## src/rtl/ibex_vec_pkg.sv

```systemverilog
// Shared types, lane map and window packing for the 3x3 vector filter sequencer.
package ibex_vec_pkg;

  typedef enum logic [1:0] {
    IDLE   = 2'd0,
    STREAM = 2'd1,
    FLUSH  = 2'd2,
    DONE   = 2'd3
  } vfs_state_e;

  localparam int LANE_C  = 0;
  localparam int LANE_N  = 1;
  localparam int LANE_W  = 2;
  localparam int LANE_E  = 3;
  localparam int LANE_S  = 4;
  localparam int LANE_NW = 5;
  localparam int LANE_NE = 6;
  localparam int LANE_SW = 7;
  localparam int LANE_SE = 8;

  localparam logic [4:0] VL_SUM_ALL = 5'd0;
  localparam logic [1:0] VSEW_8     = 2'b00;

  function automatic logic [71:0] pack_win(
    input logic [7:0] cen, input logic [7:0] nth, input logic [7:0] wst,
    input logic [7:0] est, input logic [7:0] sth, input logic [7:0] nw,
    input logic [7:0] ne,  input logic [7:0] sw,  input logic [7:0] se
  );
    logic [71:0] w;
    w = '0;
    w[LANE_C*8  +: 8] = cen;
    w[LANE_N*8  +: 8] = nth;
    w[LANE_W*8  +: 8] = wst;
    w[LANE_E*8  +: 8] = est;
    w[LANE_S*8  +: 8] = sth;
    w[LANE_NW*8 +: 8] = nw;
    w[LANE_NE*8 +: 8] = ne;
    w[LANE_SW*8 +: 8] = sw;
    w[LANE_SE*8 +: 8] = se;
    return w;
  endfunction

endpackage

```

## src/rtl/ibex_vector_line_buf.sv

```systemverilog
// One-read/one-write line RAM; read data is registered, so a read and write
// to the same address on one edge returns the previous contents.
module ibex_vector_line_buf #(
  parameter int DEPTH  = 64,
  parameter int ADDR_W = $clog2(DEPTH),
  parameter int DATA_W = 8
) (
  input  logic              clk_i,
  input  logic              we_i,
  input  logic [ADDR_W-1:0] waddr_i,
  input  logic [DATA_W-1:0] wdata_i,
  input  logic [ADDR_W-1:0] raddr_i,
  output logic [DATA_W-1:0] rdata_o
);

  logic [DATA_W-1:0] mem [DEPTH];

  always_ff @(posedge clk_i) begin
    if (we_i) mem[waddr_i] <= wdata_i;
    rdata_o <= mem[raddr_i];
  end

endmodule

```

## src/rtl/ibex_vector_filter_seq.sv

```systemverilog
// Streaming sequencer: buffers two lines, builds a 3x3 window per interior
// pixel for the vector filter datapath and returns its results on a stream.
module ibex_vector_filter_seq
  import ibex_vec_pkg::*;
#(
  parameter int MAX_WIDTH = 64,
  parameter int WIDTH_W   = $clog2(MAX_WIDTH + 1)
) (
  input  logic               clk_i,
  input  logic               rst_i,
  input  logic               cfg_valid_i,
  output logic               cfg_ready_o,
  input  logic [WIDTH_W-1:0] cfg_width_i,
  input  logic [WIDTH_W-1:0] cfg_height_i,
  input  logic               cfg_custom_filt_i,
  input  logic               pix_valid_i,
  output logic               pix_ready_o,
  input  logic [7:0]         pix_data_i,
  output logic [71:0]        win_o,
  output logic               custom_filt_o,
  output logic               mult_en_o,
  output logic               add_en_o,
  output logic               sub_en_o,
  output logic [4:0]         vl_o,
  output logic [1:0]         vsew_o,
  input  logic [7:0]         res_i,
  output logic               out_valid_o,
  input  logic               out_ready_i,
  output logic [7:0]         out_data_o,
  output logic               busy_o,
  output logic               done_o,
  output logic               err_o
);

  localparam int ADDR_W = $clog2(MAX_WIDTH);
  localparam logic [WIDTH_W-1:0] W_ONE = WIDTH_W'(1);
  localparam logic [WIDTH_W-1:0] W_TWO = WIDTH_W'(2);
  localparam logic [WIDTH_W-1:0] W_MIN = WIDTH_W'(3);
  localparam logic [WIDTH_W-1:0] W_MAX = WIDTH_W'(MAX_WIDTH);

  vfs_state_e         state_q, state_d;
  logic [WIDTH_W-1:0] width_q, height_q, col_q, row_q, col_nxt;
  logic               custom_q, sel_q, err_q;
  logic               cfg_ok, accept, last_col, last_pix, emit, hs;
  logic [ADDR_W-1:0]  rd_addr;
  logic [7:0]         rd0, rd1, top_rd, mid_rd;
  logic [7:0]         tap_p0 [3][2];
  logic [71:0]        win_nxt, win_p1;
  logic               vld_p1;

  assign cfg_ok   = (cfg_width_i >= W_MIN) && (cfg_width_i <= W_MAX) &&
                    (cfg_height_i >= W_MIN);
  assign pix_ready_o = (state_q == STREAM) && (!vld_p1 || out_ready_i);
  assign accept   = pix_valid_i && pix_ready_o;
  assign hs       = vld_p1 && out_ready_i;
  assign last_col = (col_q == width_q - W_ONE);
  assign last_pix = last_col && (row_q == height_q - W_ONE);
  assign col_nxt  = last_col ? '0 : col_q + W_ONE;
  assign emit     = accept && (row_q >= W_TWO) && (col_q >= W_TWO);

  // Read data is registered, so prefetch the column the next pixel will use.
  assign rd_addr = accept ? col_nxt[ADDR_W-1:0] : col_q[ADDR_W-1:0];

  // sel_q names the buffer holding row r-2; it is overwritten by row r.
  assign top_rd = sel_q ? rd1 : rd0;
  assign mid_rd = sel_q ? rd0 : rd1;

  ibex_vector_line_buf #(.DEPTH(MAX_WIDTH), .ADDR_W(ADDR_W), .DATA_W(8)) u_line_buf0 (
    .clk_i   (clk_i),
    .we_i    (accept && !sel_q),
    .waddr_i (col_q[ADDR_W-1:0]),
    .wdata_i (pix_data_i),
    .raddr_i (rd_addr),
    .rdata_o (rd0)
  );

  ibex_vector_line_buf #(.DEPTH(MAX_WIDTH), .ADDR_W(ADDR_W), .DATA_W(8)) u_line_buf1 (
    .clk_i   (clk_i),
    .we_i    (accept && sel_q),
    .waddr_i (col_q[ADDR_W-1:0]),
    .wdata_i (pix_data_i),
    .raddr_i (rd_addr),
    .rdata_o (rd1)
  );

  // Stage p0: two stored columns plus the incoming column form the window.
  always_ff @(posedge clk_i) begin
    if (accept) begin
      for (int i = 0; i < 3; i++) tap_p0[i][0] <= tap_p0[i][1];
      tap_p0[0][1] <= top_rd;
      tap_p0[1][1] <= mid_rd;
      tap_p0[2][1] <= pix_data_i;
    end
  end

  assign win_nxt = pack_win(
    .cen(tap_p0[1][1]), .nth(tap_p0[0][1]), .wst(tap_p0[1][0]),
    .est(mid_rd),       .sth(tap_p0[2][1]), .nw(tap_p0[0][0]),
    .ne(top_rd),        .sw(tap_p0[2][0]),  .se(pix_data_i)
  );

  always_ff @(posedge clk_i) begin
    if (rst_i) begin
      state_q  <= IDLE;
      width_q  <= '0;
      height_q <= '0;
      custom_q <= 1'b0;
      col_q    <= '0;
      row_q    <= '0;
      sel_q    <= 1'b0;
      err_q    <= 1'b0;
      vld_p1   <= 1'b0;
      win_p1   <= '0;
    end else begin
      state_q <= state_d;
      err_q   <= (state_q == IDLE) && cfg_valid_i && !cfg_ok;
      if ((state_q == IDLE) && cfg_valid_i && cfg_ok) begin
        width_q  <= cfg_width_i;
        height_q <= cfg_height_i;
        custom_q <= cfg_custom_filt_i;
        col_q    <= '0;
        row_q    <= '0;
      end
      if (accept) begin
        col_q <= col_nxt;
        if (last_col) begin
          row_q <= row_q + W_ONE;
          sel_q <= !sel_q;
        end
      end
      // Stage p1: a new window takes priority over retiring the old one.
      if (emit) begin
        vld_p1 <= 1'b1;
        win_p1 <= win_nxt;
      end else if (hs) begin
        vld_p1 <= 1'b0;
      end
    end
  end

  always_comb begin
    state_d     = state_q;
    cfg_ready_o = 1'b0;
    busy_o      = 1'b1;
    done_o      = 1'b0;
    unique case (state_q)
      IDLE: begin
        cfg_ready_o = 1'b1;
        busy_o      = 1'b0;
        if (cfg_valid_i && cfg_ok) state_d = STREAM;
      end
      STREAM: if (accept && last_pix) state_d = FLUSH;
      FLUSH:  if (hs) state_d = DONE;
      DONE: begin
        done_o  = 1'b1;
        state_d = IDLE;
      end
      default: state_d = IDLE;
    endcase
  end

  assign mult_en_o     = busy_o;
  assign add_en_o      = 1'b0;
  assign sub_en_o      = 1'b0;
  assign vl_o          = busy_o ? VL_SUM_ALL : 5'd0;
  assign vsew_o        = busy_o ? VSEW_8 : 2'b00;
  assign custom_filt_o = custom_q;
  assign win_o         = win_p1;
  assign out_valid_o   = vld_p1;
  assign out_data_o    = res_i;
  assign err_o         = err_q;

endmodule

```

## config.mk

```make
export PLATFORM = asap7
export DESIGN_NAME = ibex_vector_filter_seq
export DESIGN_NICKNAME = d
export VERILOG_FILES = /design/src/rtl/ibex_vec_pkg.sv /design/src/rtl/ibex_vector_line_buf.sv /design/src/rtl/ibex_vector_filter_seq.sv
export SDC_FILE = /design/constraint.sdc
export NUM_CORES = 1
export LEC_CHECK = 0
export BUFFER_PORTS_ARGS = -buffer_cell BUFx2_ASAP7_75t_R
export CAP_MARGIN = 20
export CORE_AREA = 1 1 42.6 42.8
export CORNER = BC
export DETAILED_ROUTE_END_ITERATION = 6
export DIE_AREA = 0 0 43.6 43.8
export GPL_TIMING_DRIVEN = 1
export PLACE_DENSITY = 0.68
export SETUP_SLACK_MARGIN = 20.0
export SLEW_MARGIN = 20
export SYNTH_ARGS = -nofsm -noshare
export SYNTH_HDL_FRONTEND = slang
export SYNTH_SLANG_ARGS = --single-unit
```

## constraint.sdc

```tcl
# times in ps, capacitances in fF
create_clock -name clk_i -period 353 [get_ports clk_i]
set_input_delay 35.3 -clock clk_i [delete_from_list [all_inputs] [get_ports clk_i]]
set_output_delay 35.3 -clock clk_i [all_outputs]
set_load 1 [all_outputs]
```

==> results.cfg, run 1 <==
[status]
failed_checks = setup timing
status = finished, violations left

[synthesis]
synth_comb_area_leader = compound AO/OA/AOI/OAI gates
ys.flop_type = DFFHQNx1
syn_area_per_cell_sq_um = 0.130
yosysWarnings = 2
synth_cells = 6602
yosys.area_share.adder = 0
netlist_area_sq_um = 857
synth_seq_cells = 1194
yosys.cell_types.count = 38
netlist_top_cells_area = DFFHQNx1 41%, OA21x2 12%, NAND2x1 8.3%, BUFx2 5.7%, AO21x1 5.3%
synthSimpleGateAreaFrac = 0.211
synth_commonest_cells = 1194 x DFFHQNx1, 1012 x OA21x2, 813 x NAND2x1, 670 x BUFx2, 523 x AO21x1
synth-xor-area-share = 0.00301
async_flop_share = 0
synthMostInstantiatedCell = DFFHQNx1
netlist.area_leader.share = 0.406
synth_compound_area_frac = 0.296
yosysTopAreaCell = DFFHQNx1
ys_seq_area_frac = 0.406

[placed_design]
port_buffers = 107
gp_congestion = 0.596
pre_cts_ws_ps = 1.47
place_hpwl_mm = 13.4

[clock_network]
htreeDepth = 2
cts_tree = done
cts_buffer_depth = 3
worstSkewPairLatency_ps = 91
clk_pin_slew_worst_paths_ps = 17
cts-buffers-inserted = 60
clock-sinks = 1194
clockRootBuffer = BUFx8

[timing]
worst_pin_slew_ps = 258
finalCriticalPeriod_ps = 363
finalSetupTns_ps = -79.8
rsz0062_at_grt = yes
skew_ps = 13.2
fin_crit_sh = 1.03
final_max_slew_viol_count = 0
setup_viol = 14
fmax_mhz = 2750
max_slew_margin = 0.194
hold_viol = 0
fin_ws_ps = -10.5

[floorplanning]
die_h_microns = 43.8
pin_count = 133
dieWidth_microns = 43.6
core_area_sq_mm = 0.00173
initial_core_util = 0.496
dieArea_sq_mm = 0.00191
row_count = 154

[drt]
first_pass_iters = 5
wl_per_cell_microns = 3.06
vias = 60264
wirelength_mm = 21.1
drt_iter0_drc = 1416
drcViolationCount = 0
ant_nets = 0
drt-vias-per-instance = 8.73

[setup_path]
reg2reg_depth = 11
cp-startpoint = width_q[3]
end_kind = register
critPathMaxFanout = 18
r2r_slack_ps = -10
critical_path_required_ps = 437
cp-start-kind = register
cp.arrival_ps = 447
crit_end = u_line_buf1.rdata_o[6]
rr_endpoint = u_line_buf1.rdata_o[6]
r2r_start = width_q[3]
worstSetupPathType = reg2reg

[global_routing]
grt_usage = 0.126
grt_pass1_wl_mm = 30.6
grt_max_degree = 93
grt_pass1_vias = 50899
use_m3 = 0.248
use_m4 = 0.0272
busiest_layer = M2
grt_util_m2 = 0.322
overflow = 0

[power_and_ir_drop]
peakVddDrop_v = 0.00672
power-per-cell-area_mw_per_mm2 = 11700
p_leak_nw = 669

[cells_and_area]
areaGrowthSynthToFinish_pct = 5.30
antenna_cells = 0
drive_gt1_frac = 0.340
multi_input_area_sq_um = 441
register_area_sq_um = 348
fin_nets = 6506
final_util = 0.523
nFillCells = 8340

[job]
cap_violations = 0

[hold_path]
min_path_type = in2reg
## area by class of cell
class	count	share of cell area
Tie cell	9	0.000436
Inverter	454	0.0220
Sequential cell	1194	0.386
Multi-Input combinational cell	4259	0.488
Timing Repair Buffer	492	0.0596
Tap cell	386	0.0125
Clock inverter	21	0.00307
Clock buffer	91	0.0281
## cell families after synthesis
kind of cell,Yosys count
AOI/OAI and AO/OA,2231
xor gates and xnor gates,16
buffers and inverters,1153
DFF,1194
other,1
and+or+nand+nor,2007
## layer usage
metal,part of all wire,vias up,routed length [microns]
M7,0,-,0
M6,0,0,0
M5,0.017,4,349
M4,0.11,235,2420
M3,0.47,3991,10000
M2,0.40,33656,8350
M1,-,22378,-
## where the power goes
group,switching [W],internal [W],leakage (nW)
Combinational,0.000584,0.000490,479
Sequential,0.000114,0.00535,163
Clock,0.00191,0.00210,27.0
Total,0.00261,0.00795,669
## worst min path at each step
stage                     cells after the start  slack, ps                     end             startpoint
after floorplan                               1         35                   err_o            cfg_valid_i
after global routing                          5          4              width_q[0]         cfg_width_i[0]
after global placement                        2         44   u_line_buf1.mem[6][6]  u_line_buf1.mem[6][6]
after CTS                                     2        0.5  u_line_buf1.mem[60][0]          pix_data_i[0]
final                                         3          9   u_line_buf1.mem[4][2]          pix_data_i[2]
after detailed placement                      2         44   u_line_buf1.mem[2][4]  u_line_buf1.mem[2][4]
## registers in the layout, indices dropped and copies added (netlist names)
signal,count
col_q,7
custom_filt_o,1
err_o,1
height_q,7
out_valid_o,1
row_q,7
sel_q,1
state_q,2
tap_p0,48
u_line_buf0.mem,512
u_line_buf0.rdata_o,8
u_line_buf1.mem,512
u_line_buf1.rdata_o,8
width_q,7
win_o,72
## worst max-delay path, stage by stage, from the launching register on
cell and delay, ps:
DFFHQNx1 49, AND4x1 26, XNOR2x2 28, OA211x2 31, AND3x4 24, OA22x2 29, BUFx6f 21, BUFx6f 23
AND4x1 17, OR5x1 33, OA211x2 29, OR4x1 27
## layout by cell type, fill, tap and decap left out, types with 10 or more instances in the layout
cell      Yosys  routed
OA31x2      130     130
AND4x1      201     200
OR3x1       225     223
NAND2x2       0      41
BUFx2       670     189
BUFx3        21     139
AO221x1     128     128
BUFx4f        0      31
AND2x2      209     201
AO21x1      523     522
OA211x2     157     157
NAND2x1     813     777
BUFx16f       0      56
INVx3         0      11
NOR2x1      280     279
OR5x1        64      64
AND3x1      151     150
DFFHQNx1   1194    1192
INVx1       454     452
AOI22x1      64      64
BUFx24        0      10
OR2x2        32      32
AOI21x1      14      14
OR4x1        25      24
OA21x2     1012    1012
BUFx12f       0      31
OAI21x1     130     130
BUFx6f        8     106
AOI211x1     64      64
## through the flow
stage                     hold slack, ps  std cells  area (sq um)  power (W)
after global placement              44.1       6657           855    0.00665
after detailed placement            44.1       6657           855    0.00666
after CTS                          0.468       6868           895     0.0105
after floorplan                     34.8       6610           857    0.00648
final                               9.43       6906           902     0.0106
after global routing                3.74       6906           902     0.0107
## what timing repair did
action | CTS | global route
endpoints found under the setup margin | 314 | 417
setup buffers | 10 | 19
gates cloned | 4 | 19
pin swaps | 5 | 19
gates resized for setup | 72 | 78
endpoints found under the hold margin | 119 | 0
hold buffers | 85 | 0
Power figures use the tool's default switching activity.
==> run 2, diff against run 1 <==
Settings changed: REMOVE_ABC_BUFFERS from default to 1.
==> results.cfg, run 2 (synthesis gave the netlist of run 1 again) <==
[global_routing]
overflow = 0
grt_pass1_vias = 51183
grt_max_degree = 76
grt_pass1_wl_mm = 30.9
grt_usage = 0.128

[clock_network]
clk_pin_slew_worst_paths_ps = 16
cts-buffers-inserted = 59
cts_buffer_depth = 3
clockRootBuffer = BUFx8
htreeDepth = 2
worstSkewPairLatency_ps = 91
clock-sinks = 1194
cts_tree = done

[hold_path]
min_path_type = in2reg

[power_and_ir_drop]
total_power_w = 0.0105
power-per-cell-area_mw_per_mm2 = 11600
p_leak_nw = 677
peakVddDrop_v = 0.00603

[cells_and_area]
final_util = 0.524
final_cell_mix = 1194 x DFFHQNx1, 1012 x OA21x2, 811 x NAND2x1
antenna_cells = 0
areaGrowthSynthToFinish_pct = 5.61
final_common_cell = DFFHQNx1
fin_nets = 6579
layoutNonFillerInstCount = 6974
postLayoutCellArea_sq_um = 905
drive_gt1_frac = 0.342
nFillCells = 8376

[setup_path]
path_cells = BUFx6f -> XOR2x2 -> OR3x1 -> AO31x2 -> OA31x2 -> BUFx6f -> BUFx10 -> OR3x1 -> AND4x1 -> OR5x1 -> OA211x2 -> OR4x1
max_stage_delay_ps = 47
crit_slowest_cell = DFFHQNx1
worstSetupPathType = reg2reg
critical_path_required_ps = 433
critPathMaxFanout = 31
cp-start-kind = register
end_kind = register
cp.arrival_ps = 446

[drt]
drt_iter0_drc = 1449
wl_per_cell_microns = 3.05
ant_nets = 0
wirelength_mm = 21.2
drcViolationCount = 0
first_pass_iters = 7
vias = 60385
drt-vias-per-instance = 8.66

[job]
cap_violations = 0

[timing]
final_max_slew_viol_count = 0
hold_viol = 0
finalCriticalPeriod_ps = 367
rsz0062_at_grt = yes
worst_pin_slew_ps = 247
fmax_mhz = 2730
setup_viol = 15
skew_ps = 14.8
fin_ws_ps = -13.8
fin_crit_sh = 1.04
whs_ps = 10.0
max_slew_margin = 0.227

[floorplanning]
pin_count = 133
dieArea_sq_mm = 0.00191
dieWidth_microns = 43.6
row_count = 154
core_area_sq_mm = 0.00173
die_h_microns = 43.8
initial_core_util = 0.496

[placed_design]
gp_congestion = 0.600
dp.cells = 6749
place_area_sq_um = 864
place_hpwl_mm = 14.3
port_buffers = 107

[status]
failed_checks = setup timing
status = finished, violations left
run 2: final cells by class:
cell class,instances,area [sq um],share of cell area
Multi-Input combinational cell,4254,438,0.484
Sequential cell,1194,348,0.385
Timing Repair Buffer,571,60.7,0.0671
Clock buffer,90,25.6,0.0283
Inverter,454,19.9,0.0220
Tap cell,386,11.3,0.0124
Clock inverter,16,1.47,0.00163
Tie cell,9,0.394,0.000435
run 2: critical path, delay by kind of cell (launching register included):
kind | cells | cell delay [ps]
DFF | 1 | 47
buffers and inverters | 3 | 60
and+or+nand+nor | 5 | 131
xor gates and xnor gates | 1 | 21
AOI/OAI and AO/OA | 3 | 73
run 2: routing by layer:
layer / global-route usage / wire (microns) / part of all wire / vias up
M7: 0 / 0 / 0 / -
M6: 0.000321 / 3 / 0.00014 / 0
M5: 0.0151 / 358 / 0.017 / 8
M4: 0.0267 / 2230 / 0.10 / 249
M3: 0.259 / 10200 / 0.48 / 3635
M2: 0.321 / 8470 / 0.40 / 33979
M1: - / - / - / 22514
run 2: worst paths after layout:
check | slack [ps] | from | depth (start not counted) | to
max | -14 | width_q[1] | 12 | u_line_buf1.rdata_o[3]
min | 10 | pix_data_i[1] | 3 | u_line_buf0.mem[29][1]
max reg2reg | -14 | width_q[1] | 12 | u_line_buf1.rdata_o[3]
min reg2reg | 41 | tap_p0[0][38] | 2 | tap_p0[0][46]
run 2: repair_timing:
action | 4_1_cts | 5_1_grt
cloned | 10 | 1
hold buffers | 85 | 0
setup buffers | 19 | 4
pin swaps | 40 | 24
resized for setup | 64 | 15
hold endpoints to repair | 98 | 0
endpoints found under the setup margin | 16 | 82
run 2: power by group:
group | switching [W] | internal [W] | leakage [nW] | total (W)
combinational | 0.000574 | 0.000486 | 489 | 0.00106
clock | 0.00185 | 0.00209 | 26.4 | 0.00394
sequential | 0.000120 | 0.00536 | 162 | 0.00548
run 2: through the flow:
step	TNS, ps	setup slack [ps]
6_report	-92.3	-13.8
5_1_grt	-34.1	-4.12
4_1_cts	0	1.43
3_5_place_dp	0	0.564
3_3_place_gp	0	0.210
2_1_floorplan	-75173	-1043
==> run 3, diff against run 2 <==
Settings changed: PLACE_DENSITY 0.68 to default, PLACE_DENSITY_LB_ADDON from default to 0.25.
Clock period 353 ps to 370 ps, I/O delays scaled along.
==> results.cfg, run 3 (synthesis gave the netlist of run 1 again) <==
[timing]
fin_crit_sh = 0.988
finalSetupTns_ps = 0
rsz0062_at_grt = yes
final_max_slew_viol_count = 0
skew_ps = 12.5
hold_viol = 0
worst_pin_slew_ps = 226
setup_viol = 0
finalCriticalPeriod_ps = 366
max_slew_margin = 0.293
fmax_mhz = 2740

[floorplanning]
dieWidth_microns = 43.6
pin_count = 133
row_count = 154
initial_core_util = 0.496
die_h_microns = 43.8
core_area_sq_mm = 0.00173
dieArea_sq_mm = 0.00191

[clock_network]
cts_tree = done
worstSkewPairLatency_ps = 91
cts_buffer_depth = 3
htreeDepth = 2
clock-sinks = 1194
cts-buffers-inserted = 61
clockRootBuffer = BUFx8
clk_pin_slew_worst_paths_ps = 23

[placed_design]
gp_congestion = 0.596
place_hpwl_mm = 13.9
dp.cells = 6650
place_area_sq_um = 852
port_buffers = 107

[setup_path]
cp-start-kind = register
worstSetupPathType = reg2reg
r2r_start = col_q[4]
cp.arrival_ps = 449
critPathMaxFanout = 9
reg2reg_depth = 11
cp-startpoint = col_q[4]
end_kind = register
critical_path_required_ps = 454

[hold_path]
min_path_type = in2reg
worstHoldStart = pix_data_i[3]
hold_depth = 3

[global_routing]
grt_pass1_wl_mm = 30.9
grt_usage = 0.128
grt_max_degree = 61
grt_pass1_vias = 50668
overflow = 0

[cells_and_area]
register_area_sq_um = 348
final_cell_mix = 1191 x DFFHQNx1, 1012 x OA21x2, 810 x NAND2x1
nFillCells = 8435
postLayoutCellArea_sq_um = 892
final_common_cell = DFFHQNx1
layoutNonFillerInstCount = 6882
drive_gt1_frac = 0.333
multi_input_area_sq_um = 438
areaGrowthSynthToFinish_pct = 4.04
antenna_cells = 0
fin_nets = 6480

[drt]
vias = 60046
wl_m4_mm = 2.51
wl_m2_mm = 8.41
first_pass_iters = 5
wl_m3_mm = 10.0
ant_nets = 0
drt_iter0_drc = 1502
drt-vias-per-instance = 8.73
drcViolationCount = 0
wirelength_mm = 21.3
wl_per_cell_microns = 3.09

[power_and_ir_drop]
power-per-cell-area_mw_per_mm2 = 11100
p_leak_nw = 651
peakVddDrop_v = 0.00687
total_power_w = 0.00986

[status]
status = complete, no violations

[job]
cap_violations = 0
-- run 3: final cells by class --
type                    count  share of cell area
well taps                 386              0.0126
flip-flops and latches   1194               0.391
clock inverters            24             0.00405
repair buffers            469              0.0529
clock buffers              91              0.0262
inverters                 454              0.0223
tie cells                   9            0.000441
multi-input cells        4255               0.491
-- run 3: final timing paths --
path | endpoint | slack (ps)
worst max-delay path | u_line_buf1.rdata_o[1] | 4
worst min-delay path | u_line_buf1.mem[18][3] | 10
worst min register to register | tap_p0[0][12] | 37
worst max register to register | u_line_buf1.rdata_o[1] | 4
-- run 3: metal layers --
| layer | share of wire | GRT usage |
|---|---|---|
| M2 | 0.40 | 0.325 |
| M3 | 0.47 | 0.254 |
| M4 | 0.12 | 0.0312 |
| M5 | 0.015 | 0.0145 |
| M6 | 0.00019 | 0.000321 |
| M7 | 0 | 0 |
-- run 3: worst max-delay path, stage by stage, from the launching register on --
cell	delay (ps)
DFFHQNx1	46
XOR2x2	29
XNOR2x2	26
OA211x2	29
AND3x4	24
OA22x2	25
BUFx6f	17
BUFx3	26
AND4x1	17
OR5x1	45
OA211x2	35
OR4x1	25
-- run 3: per-stage QoR --
stage,utilization,hold slack (ps),setup WS [ps]
after global placement,0.494,44.1,8.71
after global routing,0.516,4.92,6.51
after floorplan,-,31.7,-1026
after CTS,0.516,0.418,17.2
after detailed placement,0.494,44.1,6.22
final,0.516,10.3,4.47
-- run 3: what timing repair did --
action / 4_1_cts / 5_1_grt
cloned: 4 / 3
setup buffers: 17 / 4
hold buffers: 89 / 0
gates resized for setup: 45 / 17
pin swaps: 22 / 13
hold endpoints to repair: 139 / 0
endpoints found under the setup margin: 16 / 46
-- run 3: power breakdown --
part	internal [W]	total, W	switching, W	leakage (nW)
logic	0.000450	0.000986	0.000535	463
registers	0.00511	0.00522	0.000113	163
clock network	0.00183	0.00366	0.00183	25.1
